**config.mk**
```make
export PLATFORM = ihp-sg13g2
export DESIGN_NAME = carry_look_ahead_adder
export DESIGN_NICKNAME = d
export VERILOG_FILES = /design/src/rtl/cla_pkg.sv /design/src/rtl/cla_4bit_block.sv /design/src/rtl/carry_look_ahead_adder.sv
export SDC_FILE = /design/constraint.sdc
export NUM_CORES = 1
export LEC_CHECK = 0
export ABC_AREA = 0
export BUFFER_PORTS_ARGS = -buffer_cell sg13g2_buf_1
export CAP_MARGIN = 5
export CORE_MARGIN = 20
export CORE_UTILIZATION = 47
export CTS_CLUSTER_SIZE = 7
export DETAILED_ROUTE_END_ITERATION = 10
export PLACE_DENSITY = 0.78
export SETUP_SLACK_MARGIN = 0.02
export SYNTH_ARGS = -nofsm -noshare
export SYNTH_HDL_FRONTEND = slang
export SYNTH_SLANG_ARGS = --single-unit
```
**constraint.sdc**
```tcl
create_clock -name clk -period 2.15 [get_ports clk]
set_clock_uncertainty 0.05 [all_clocks]
set_input_delay 0.3225 -clock clk [delete_from_list [all_inputs] [get_ports clk]]
set_output_delay 0.3225 -clock clk [all_outputs]
set_load 0.05 [all_outputs]
```
**src/rtl/cla_pkg.sv**
```systemverilog
// Shared types and look-ahead helpers for the two-level carry-look-ahead adder.
// The same 4-input look-ahead serves both the bit tier and the section tier.
package cla_pkg;

   localparam int GROUP_W        = 4;
   localparam int SECTION_GROUPS = 4;

   typedef struct packed {
      logic g;
      logic p;
   } gp_t;

   typedef struct packed {
      logic [3:1] c;
      gp_t        grp;
   } la_t;

   function automatic logic [3:1] carries4(input gp_t [3:0] gp, input logic cin);
      logic [3:1] c;
      c[1] = gp[0].g | (gp[0].p & cin);
      c[2] = gp[1].g | (gp[1].p & gp[0].g) | (gp[1].p & gp[0].p & cin);
      c[3] = gp[2].g | (gp[2].p & gp[1].g) | (gp[2].p & gp[1].p & gp[0].g)
           | (gp[2].p & gp[1].p & gp[0].p & cin);
      return c;
   endfunction

   function automatic gp_t group_gp(input gp_t [3:0] gp);
      gp_t r;
      r.g = gp[3].g | (gp[3].p & gp[2].g) | (gp[3].p & gp[2].p & gp[1].g)
          | (gp[3].p & gp[2].p & gp[1].p & gp[0].g);
      r.p = gp[3].p & gp[2].p & gp[1].p & gp[0].p;
      return r;
   endfunction

   function automatic la_t lookahead4(input gp_t [3:0] gp, input logic cin);
      la_t r;
      r.c   = carries4(gp, cin);
      r.grp = group_gp(gp);
      return r;
   endfunction

endpackage

```
**src/rtl/cla_4bit_block.sv**
```systemverilog
// 4-bit look-ahead group: sum bits from an incoming group carry, plus group G/P.
// G/P are formed without the carry-in so they never sit behind the carry path.
module cla_4bit_block
   import cla_pkg::*;
(
   input  logic [3:0] a,
   input  logic [3:0] b,
   input  logic       cin,
   output logic [3:0] sum,
   output logic       G,
   output logic       P
);

   gp_t  [3:0] gp;
   logic [3:0] p_bits;
   logic [3:1] c_int;
   gp_t        grp;

   always_comb begin
      for (int i = 0; i < 4; i++) begin
         gp[i].g = a[i] & b[i];
         gp[i].p = a[i] ^ b[i];
      end
   end

   assign p_bits = a ^ b;
   assign c_int  = carries4(gp, cin);
   assign grp    = group_gp(gp);

   assign sum = p_bits ^ {c_int, cin};
   assign G   = grp.g;
   assign P   = grp.p;

endmodule

```
**src/rtl/carry_look_ahead_adder.sv**
```systemverilog
// Two-level carry-look-ahead adder with a registered {cout, sum} stage.
// Define CLA_OVF_EN to add the registered signed-overflow output ovf.
module carry_look_ahead_adder
   import cla_pkg::*;
#(
   parameter int WIDTH = 32
)(
   input  logic             clk,
   input  logic             rst,
   input  logic [WIDTH-1:0] a,
   input  logic [WIDTH-1:0] b,
   input  logic             cin,
   output logic [WIDTH-1:0] sum,
   output logic             cout
`ifdef CLA_OVF_EN
   ,
   output logic             ovf
`endif
);

   localparam int NG = WIDTH / GROUP_W;
   localparam int NS = NG / SECTION_GROUPS;

   logic [NG-1:0]    grp_g;
   logic [NG-1:0]    grp_p;
   logic [NG-1:0]    grp_c;
   logic [NS-1:0]    sec_g;
   logic [NS-1:0]    sec_p;
   logic [NS:0]      sec_c;
   logic [WIDTH-1:0] sum_d;

   for (genvar gi = 0; gi < NG; gi++) begin : g_grp
      cla_4bit_block u_blk (
         .a   (a[GROUP_W*gi +: GROUP_W]),
         .b   (b[GROUP_W*gi +: GROUP_W]),
         .cin (grp_c[gi]),
         .sum (sum_d[GROUP_W*gi +: GROUP_W]),
         .G   (grp_g[gi]),
         .P   (grp_p[gi])
      );
   end

   for (genvar si = 0; si < NS; si++) begin : g_sec
      gp_t  [3:0] sgp;
      gp_t        sgrp;
      logic [3:1] sc;

      always_comb begin
         for (int j = 0; j < SECTION_GROUPS; j++) begin
            sgp[j].g = grp_g[SECTION_GROUPS*si + j];
            sgp[j].p = grp_p[SECTION_GROUPS*si + j];
         end
      end

      assign sc    = carries4(sgp, sec_c[si]);
      assign sgrp  = group_gp(sgp);
      assign sec_g[si] = sgrp.g;
      assign sec_p[si] = sgrp.p;

      assign grp_c[SECTION_GROUPS*si]          = sec_c[si];
      assign grp_c[SECTION_GROUPS*si+1 +: 3]   = sc;
   end

   // Flat sum-of-products over section G*/P*; no carry chains between sections.
   always_comb begin
      logic term;
      logic acc;
      term  = 1'b0;
      acc   = 1'b0;
      sec_c = '0;
      sec_c[0] = cin;
      for (int k = 1; k <= NS; k++) begin
         term = cin;
         for (int m = 0; m < k; m++) term = term & sec_p[m];
         acc = term;
         for (int j = 0; j < k; j++) begin
            term = sec_g[j];
            for (int m = j + 1; m < k; m++) term = term & sec_p[m];
            acc = acc | term;
         end
         sec_c[k] = acc;
      end
   end

`ifdef CLA_OVF_EN
   logic c_msb;
   assign c_msb = a[WIDTH-1] ^ b[WIDTH-1] ^ sum_d[WIDTH-1];
`endif

   always_ff @(posedge clk or posedge rst) begin
      if (rst) begin
         sum  <= '0;
         cout <= 1'b0;
`ifdef CLA_OVF_EN
         ovf  <= 1'b0;
`endif
      end else begin
         sum  <= sum_d;
         cout <= sec_c[NS];
`ifdef CLA_OVF_EN
         ovf  <= c_msb ^ sec_c[NS];
`endif
      end
   end

endmodule

```
==> results of run 1 <==
==> layout make-up <==
cell class                      count  area [sq um]  share of cell area [%]
Multi-Input combinational cell    275          2912                   50.14
Clock buffer                        9         130.6                   2.249
Clock inverter                      7         38.10                  0.6560
Sequential cell                    33          1617                   27.84
Timing Repair Buffer              143          1040                   17.90
Inverter                           13         70.76                   1.218
==> repair_timing <==
item                                   CTS  global route
setup endpoints to repair                0             3
endpoints found under the hold margin    0             0
gates resized for setup                  0             1
setup buffers                            0             3
==> routing by layer <==
layer | share of wire [%] | vias to the layer above
Metal1 | - | 1468
Metal2 | 57 | 1158
Metal3 | 39 | 73
Metal4 | 4.1 | 0
Metal5 | 0 | -
==> cells by family (layout without fill, tap and decap cells) <==
group                  after synthesis  after routing  synth area share [%]
AND/OR/NAND/NOR                    134            134                 25.46
AO/OA/AOI/OAI                       77             77                 16.86
XOR/XNOR                            64             64                 19.90
flip-flops                          33             33                 34.63
buffers and inverters               19            172                 3.148
==> power by group through the flow <==
stage,clock [mW],sequential [mW],combinational [mW]
after global placement,0,1.01,0.614
final,0.322,1.00,0.630
after detailed placement,0,1.01,0.630
after floorplan,0,1.23,0.219
after global routing,0.361,1.01,0.678
after CTS,0.331,1.00,0.631
==> final timing paths <==
check,startpoint,endpoint,slack (ns),depth (start not counted)
worst max-delay path,b[10],cout$_DFF_PP0_,0.18,13
worst min-delay path,a[0],sum[0]$_DFF_PP0_,0.24,2
max in group asynchronous,rst,sum[12]$_DFF_PP0_,1.19,4
min in group asynchronous,rst,sum[17]$_DFF_PP0_,0.39,2
==> Yosys cell counts <==
cell and n:
xor2_1 20, a22oi_1 5, nor2_1 31, nor4_2 3, or2_1 7, o21ai_1 31, or4_1 2, buf_8 2
or4_2 1, or3_1 1, and4_1 3, nor2b_1 2, a221oi_1 10, dfrbpq_1 33, buf_1 4, nand4_1 3
and2_1 6, a21oi_1 24, nand2_1 34, inv_1 13, and3_1 1, nand2b_1 2, nor3_1 18, nand3_1 17
xnor2_1 44, nor4_1 3, a21o_1 7
==> sequential cells by signal, indices dropped and copies added, names as in the netlist <==
signal / count
cout: 1
sum: 32
==> cells in the final DEF (no fill, tap or decap), types with 20 or more instances in the layout <==
cell type,n
a21oi_1,24
buf_1,142
dfrbpq_1,33
inv_1,20
nand2_1,34
nor2_1,31
o21ai_1,31
xnor2_1,44
xor2_1,20
==> stage by stage <==
stage	area, sq um	utilization (%)	setup TNS, ns	instances
3_5_place_dp	5608	59.73	-0.4155	461
6_report	5808	61.86	0	480
3_3_place_gp	5608	59.73	0	461
2_1_floorplan	4668	-	0	327
5_1_grt	5808	61.86	0	480
4_1_cts	5777	61.53	0	477
==> worst max-delay path, stage by stage <==
cell and delay, ns:
buf_1 0.08, xnor2_1 0.12, nor4_2 0.19, and2_1 0.13
and4_1 0.17, or4_2 0.12, a221oi_1 0.07, buf_2 0.13
o21ai_1 0.09, and4_1 0.20, nand3_1 0.11, and2_1 0.10
a221oi_1 0.16
==> reports/summary.txt, run 1 <==
Ant. Diodes = 0
Metal3 Use GR = 10.04%
area leader, netlist = dfrbpq_1
setup ws final = 0.1826 ns
cts hold-fix bufs = 0
Top Ports = 100
minimum clock period = 1.967 ns
CP Capture Type = flop
number of global-route vias before repair = 2606
number of synthesized register bits = 33
Slew Limit Fails = 0
wire length on Metal4 = 428 um
post-synth cell types = 27
IO buf count = 99
total number of vias = 2699
num tapcells = 0
initial core utilization = 49.72%
Sw Ratio = 31.53%
synthesis warning total = 1
Layout area overhead = 24.41%
Netlist Area Pre-Place = 4668 sq um
type of origin of the critical path = input pin
routed wire length = 10520 um
RSZ-0062 raised after global routing = false
Die Span X = 139.7 um
TritonCTS clock tree = built
final cycle utilization of the critical path = 91.51%
Psw = 615.7 uW
Syn Inst Count = 327
syn nets = 394
maxcap violations = 0
Achievable Freq = 0.5083 GHz
via density per instance = 5.623
pwr dens = 336.2 nW/um^2
clock share of power = 16.5%
share of power burned in registers = 51.2%
# DRC = 0
required time worst endpoint = 2.17 ns
Total GRT Usage = 7.395%
CP Class = in -> reg
Root Driver = buf_4
GP Congestion = 0.5343
Max-Slew Margin vs Limit = 89.56%
peak supply drop = 3.023 mV
worst min-delay path category = in -> reg
CTS Sinks = 33
GRT Metal4 Usage = 0.2158%
top-area cell type share of the netlist area = 34.63%
Final HPWL DP = 8840 um
Combinational Power Share = 32.3%
synthesized area per cell = 14.28 sq um
Nets = 542
Metal3 routed wirelength = 4092 um
Clk pin slew, worst setup/hold paths = 0.04 ns
Fin. Hold Viols = 0
FILL cells = 530
# rows = 25
hold_ws = 0.2357 ns
Die ar. = 19510 sq um
global-route wire length before repair = 16170 um
Static Leak = 246.7 nW
wire per inst = 21.92 um
Place WS = -0.09468 ns
setup violators final = 0
Pwr Total = 1.953 mW
remaining global-route overflow = 0
outcome = finished clean
fraction of layout cells with a size suffix above 1 = 3.125%
Metal2 wire length = 6002 um
Num CTS Buffers = 9
CP arrival = 1.99 ns
gr busiest metal = Metal2
Synth area leaders = dfrbpq_1 (35%), xnor2_1 (14%), xor2_1 (6.2%)
pin count of the biggest net entering global routing = 9
Seq/Total Area, Yosys = 34.63%
Final ANT Viol Nets = 0
Pre-antenna DRT Iters = 4
Placeable Area = 9390 sq um
worst-margin pin slew = 0.2618 ns
Die H = 139.7 um
DR iter-0 viols = 147
htree depth = 3
internal power = 1.337 mW
initial antenna violation count = 0
clock tree buffer depth = 2
peak fanout along the critical path = 5
max-fanout violation count = 0
GRT Metal2 Usage = 20.74%
Power figures use the tool's default switching activity.
==> run 2: changes to the inputs <==
--- a/config.mk
+++ b/config.mk
@@ -10,6 +10,7 @@
 export CAP_MARGIN = 5
 export CORE_MARGIN = 20
 export CORE_UTILIZATION = 47
+export CTS_BUF_LIST = sg13g2_buf_8 sg13g2_buf_16
 export CTS_CLUSTER_SIZE = 7
 export DETAILED_ROUTE_END_ITERATION = 10
 export PLACE_DENSITY = 0.78
==> reports/summary.txt, run 2 (synthesis results as in run 1) <==
outcome = finished clean
setup violators final = 0 (unchanged)
total number of vias = 2757 (+2.1%)
Clk pin slew, worst setup/hold paths = 0.03 ns (about the same)
CTS Sinks = 33 (unchanged)
crit path cell chain = buf_1 -> xnor2_1 -> nor4_2 -> and2_1 -> and4_1 -> or4_2 -> a221oi_1 -> buf_2 -> o21ai_1 -> and4_1 -> nand3_1 -> and2_1 -> a221oi_1
pwr dens = 361.5 nW/um^2 (+7.5%)
number of global-route vias before repair = 2615 (+0.35%)
TritonCTS clock tree = built
worst min-delay path category = in -> reg
required time worst endpoint = 2.12 ns (-0.05 ns)
placement-stage cell area = 5608 sq um (unchanged)
CP top delay family = simple AND/OR/NAND/NOR gates
Pwr Total = 2.138 mW (+9.5%)
peak fanout along the critical path = 5 (unchanged)
Root Driver = buf_8
Pre-antenna DRT Iters = 4 (unchanged)
final cycle utilization of the critical path = 93.02% (+1.5 points)
GRT Metal2 Usage = 20.83% (+0.096 points)
biggest regs = sum: 32 flops, cout: 1 flops
Ant. Diodes = 0 (unchanged)
Die ar. = 19510 sq um (unchanged)
largest register by flop count = sum
IO buf count = 99 (unchanged)
Metal3 Use GR = 10.11% (+0.072 points)
Fin. Hold Viols = 0 (unchanged)
Worst Path Buf+Inv = 2 (unchanged)
cts hold-fix bufs = 0 (unchanged)
Layout area overhead = 26.66%
most frequent cells in the layout = buf_1 (144), xnor2_1 (44), nand2_1 (34), dfrbpq_1 (33)
wire per inst = 22.14 um (+0.97%)
Nets = 545 (+0.55%)
Num CTS Buffers = 9 (unchanged)
FILL cells = 521 (-1.7%)
Final ANT Viol Nets = 0 (unchanged)
Die H = 139.7 um (unchanged)
Slew Limit Fails = 0 (unchanged)
final std cells w/o fill = 483 (+0.63%)
CP arrival = 1.97 ns (-0.02 ns)
htree depth = 3 (unchanged)
initial core utilization = 49.72% (unchanged)
num tapcells = 0 (unchanged)
remaining global-route overflow = 0 (unchanged)
Static Leak = 244.0 nW (-1.1%)
Final Core Density = 62.98% (+1.1 points)
placed cells = 461 (unchanged)
maxcap violations = 0 (unchanged)
peak supply drop = 3.350 mV (+11%)
Design Area, Final = 5913 sq um (+1.8%)
max FFs per register = 32 (unchanged)
DR iter-0 viols = 147 (unchanged)
GRT Metal4 Usage = 0.2398% (+0.024 points)
slowest stage cell, crit path = and4_1
Achievable Freq = 0.5000 GHz (-1.6%)
Max-Slew Margin vs Limit = 89.40% (-0.16 points)
via density per instance = 5.708 (+1.5%)
worst-margin pin slew = 0.2658 ns (+0.003922 ns)
gr busiest metal = Metal2
minimum clock period = 2.000 ns (+0.03256 ns)
initial antenna violation count = 0 (unchanged)
GP Congestion = 0.5343 (unchanged)
CP Capture Type = flop
CP Class = in -> reg
type of origin of the critical path = input pin
global-route wire length before repair = 16190 um (about the same)
fraction of layout cells with a size suffix above 1 = 3.313% (+0.19 points)
CP peak stage delay = 0.20 ns (about the same)
commonest non-fill, non-tap cell in the layout = buf_1
clock tree buffer depth = 2 (unchanged)
pin count of the biggest net entering global routing = 9 (unchanged)
Final HPWL DP = 8840 um (unchanged)
# rows = 25 (unchanged)
routed wire length = 10690 um (+1.6%)
Die Span X = 139.7 um (unchanged)
Total GRT Usage = 7.441% (+0.047 points)
max-fanout violation count = 0 (unchanged)
Top Ports = 100 (unchanged)
Placeable Area = 9390 sq um (unchanged)
# DRC = 0 (unchanged)
run 2: changes by cell type in the layout (fill, tap and decap cells not counted), sizes merged:
cell,before,now
buf,152,155
run 2: layout make-up:
| cell class | instances | area, sq um | area share, % |
|---|---|---|---|
| Timing Repair Buffer | 146 | 1063 | 17.98 |
| Multi-Input combinational cell | 275 | 2912 | 49.25 |
| Clock buffer | 9 | 212.3 | 3.590 |
| Clock inverter | 7 | 38.10 | 0.6444 |
| Sequential cell | 33 | 1617 | 27.34 |
| Inverter | 13 | 70.76 | 1.197 |
run 2: what timing repair did:
item,4_1_cts,5_1_grt
setup buffers,0,6
setup endpoints to repair,0,7
gates resized for setup,0,2
hold endpoints to repair,0,0
run 2: layer usage:
layer | wire [um] | part of all wire [%] | vias up
Metal1 | - | - | 1480
Metal5 | 0 | 0 | -
Metal2 | 6006 | 56 | 1185
Metal4 | 588 | 5.5 | 0
Metal3 | 4098 | 38 | 92
run 2: per-stage QoR:
step	setup slack, ns	TNS [ns]	hold WS (ns)
after detailed placement	-0.09468	-0.4155	0.4685
final	0.1501	0	0.2927
after CTS	0.06008	0	0.2845
after floorplan	0.08134	0	0.3560
after global placement	0.002156	0	0.4612
after global routing	-0.03467	-0.05583	0.2984
run 2: final timing paths:
path / slack, ns / from / depth (start not counted) / to
max: 0.15 / b[11] / 13 / cout$_DFF_PP0_
min: 0.29 / a[0] / 2 / sum[0]$_DFF_PP0_
max in group asynchronous: 1.12 / rst / 4 / sum[12]$_DFF_PP0_
min in group asynchronous: 0.45 / rst / 2 / sum[15]$_DFF_PP0_
run 2: power by group:
part | internal (mW) | switching, mW | total [mW]
logic | 0.192 | 0.441 | 0.633
registers | 0.985 | 0.0172 | 1.00
clock network | 0.316 | 0.185 | 0.502
==> run 3: changes to the inputs <==
--- a/config.mk
+++ b/config.mk
@@ -14,6 +14,8 @@
 export CTS_CLUSTER_SIZE = 7
 export DETAILED_ROUTE_END_ITERATION = 10
 export PLACE_DENSITY = 0.78
+export RECOVER_POWER = 50
+export REMOVE_ABC_BUFFERS = 1
 export SETUP_SLACK_MARGIN = 0.02
 export SYNTH_ARGS = -nofsm -noshare
 export SYNTH_HDL_FRONTEND = slang
==> constraint.sdc (replaced) <==
create_clock -name clk -period 2.15 [get_ports clk]
set_clock_uncertainty 0.05 [all_clocks]
set_input_delay 0.1075 -clock clk [delete_from_list [all_inputs] [get_ports clk]]
set_output_delay 0.1075 -clock clk [all_outputs]
set_load 0.05 [all_outputs]
==> reports/summary.txt, run 3 (synthesis results as in run 1) <==
peak fanout along the critical path = 5 (unchanged)
minimum clock period = 1.925 ns (-0.07456 ns)
number of global-route vias before repair = 2510 (-4.0%)
Combinational Power Share = 29.0% (-0.6 points)
type of origin of the critical path = input pin
outcome = finished clean
setup violators final = 0 (unchanged)
CP Class = in -> reg
Setup TNS Final = 0 ns (unchanged)
Final HPWL DP = 8350 um (-5.5%)
commonest non-fill, non-tap cell in the layout = buf_1
Pre-antenna DRT Iters = 4 (unchanged)
TritonCTS clock tree = built
# rows = 25 (unchanged)
# Post-CTS Setup Buffers = 0 (unchanged)
routed wire length = 9970 um (-6.8%)
slowest stage cell, crit path = or4_1
clock tree buffer depth = 2 (unchanged)
DR iter-0 viols = 138 (-6.1%)
clock share of power = 23.5% (about the same)
Ant. Diodes = 0 (unchanged)
max FFs per register = 32 (unchanged)
final cycle utilization of the critical path = 89.55% (-3.5 points)
Achievable Freq = 0.5194 GHz (+3.9%)
most frequent cells in the layout = buf_1 (110), xnor2_1 (44), nand2_1 (34), dfrbpq_1 (33)
Top Ports = 100 (unchanged)
CP peak stage delay = 0.27 ns (+0.07 ns)
peak supply drop = 4.675 mV (+40%)
Layout area overhead = 20.83%
global-route wire length before repair = 15470 um (-4.4%)
wire per inst = 22.30 um (+0.76%)
pin count of the biggest net entering global routing = 9 (unchanged)
IO buf count = 99 (unchanged)
Sw Ratio = 29.78% (-0.31 points)
Final Core Density = 60.08% (-2.9 points)
Total GRT Usage = 7.095% (-0.35 points)
maxcap violations = 0 (unchanged)
crit path cell chain = buf_1 -> xnor2_1 -> nor4_2 -> and2_1 -> and4_1 -> or4_2 -> a221oi_1 -> or4_1 -> a221oi_1 -> nor4_2 -> o21ai_1 -> xnor2_1
internal power = 1.480 mW (-0.95%)
Static Leak = 262.7 nW (+7.7%)
max-fanout violation count = 0 (unchanged)
num tapcells = 0 (unchanged)
Placeable Area = 9390 sq um (unchanged)
cts hold-fix bufs = 0 (unchanged)
initial antenna violation count = 0 (unchanged)
fraction of layout cells with a size suffix above 1 = 2.908% (-0.40 points)
remaining global-route overflow = 0 (unchanged)
Nets = 509 (-6.6%)
Slew Limit Fails = 0 (unchanged)
Fin. Hold Viols = 0 (unchanged)
CTS Sinks = 33 (unchanged)
CP arrival = 1.91 ns (-0.06 ns)
required time worst endpoint = 2.14 ns (+0.02 ns)
worst min-delay path category = in -> reg
Die Span X = 139.7 um (unchanged)
Root Driver = buf_8
# DRC = 0 (unchanged)
Die H = 139.7 um (unchanged)
CP Capture Type = flop
total number of vias = 2575 (-6.6%)
GP Congestion = 0.5388 (+0.84%)
worst-margin pin slew = 0.3459 ns (+0.08016 ns)
share of power burned in registers = 47.5% (+0.6 points)
largest register by flop count = sum
Final ANT Viol Nets = 0 (unchanged)
WHS Endpoint = sum[0]$_DFF_PP0_
Max-Slew Margin vs Limit = 86.20% (-3.2 points)
Die ar. = 19510 sq um (unchanged)
number of cells on the worst hold path = 2 (unchanged)
initial core utilization = 49.72% (unchanged)
pwr dens = 373.7 nW/um^2 (+3.4%)
source of the worst hold timing path = a[0]
Clk pin slew, worst setup/hold paths = 0.03 ns (about the same)
Psw = 627.6 uW (-2.4%)
via density per instance = 5.761 (+0.92%)
Num CTS Buffers = 9 (unchanged)
post-CTS sizing = 0 (unchanged)
RSZ-0062 raised after global routing = false
htree depth = 3 (unchanged)
biggest regs = sum: 32 flops, cout: 1 flops
-- run 3: per-layer routing --
metal,global-route usage [%],up-vias,wire [um]
Metal5,0,-,0
Metal2,19.54,1103,5643
Metal3,9.823,63,4016
Metal1,-,1409,-
Metal4,0.3117,0,310
-- run 3: final cells by class --
cell class	instances	area, sq um
sequential	33	1617
clock inverter	7	38.10
inverter	13	70.76
timing repair buffer	110	798.3
multi-input combinational	275	2905
clock buffer	9	212.3
fill	511	3749
-- run 3: per-stage QoR --
step	setup WS (ns)	instances	hold slack (ns)	instance area [sq um]	total power, mW
2_1_floorplan	0.3723	321	0.1410	4592	1.437
3_3_place_gp	0.1709	431	0.2472	5391	1.609
3_5_place_dp	0.07466	431	0.2516	5391	1.623
4_1_cts	0.2445	447	0.06483	5641	2.127
5_1_grt	0.06752	447	0.06742	5641	2.197
6_report	0.2246	447	0.07483	5641	2.108
-- run 3: how the worst max path moves through the flow --
stage	start	to	slack, ns	depth (start not counted)
after floorplan	a[10]	sum[27]$_DFF_PP0_	0.37	11
after global placement	b[11]	sum[27]$_DFF_PP0_	0.17	12
after detailed placement	b[10]	sum[27]$_DFF_PP0_	0.07	12
after CTS	b[10]	sum[27]$_DFF_PP0_	0.24	12
after global routing	a[11]	sum[29]$_DFF_PP0_	0.07	13
final	b[10]	sum[27]$_DFF_PP0_	0.22	12
-- run 3: power by group through the flow --
stage | sequential [mW] | combinational (mW) | clock, mW
2_1_floorplan | 1.23 | 0.209 | 0
3_3_place_gp | 1.01 | 0.601 | 0
3_5_place_dp | 1.01 | 0.615 | 0
4_1_cts | 1.00 | 0.616 | 0.508
5_1_grt | 1.01 | 0.657 | 0.532
6_report | 1.00 | 0.610 | 0.496
-- run 3: worst max-delay path, delay by kind of cell --
kind                      cells  cell delay [ns]
buffers and inverters         1             0.09
and+or+nand+nor               6             1.04
xor gates and xnor gates      2             0.27
AOI/OAI and AO/OA             3             0.41
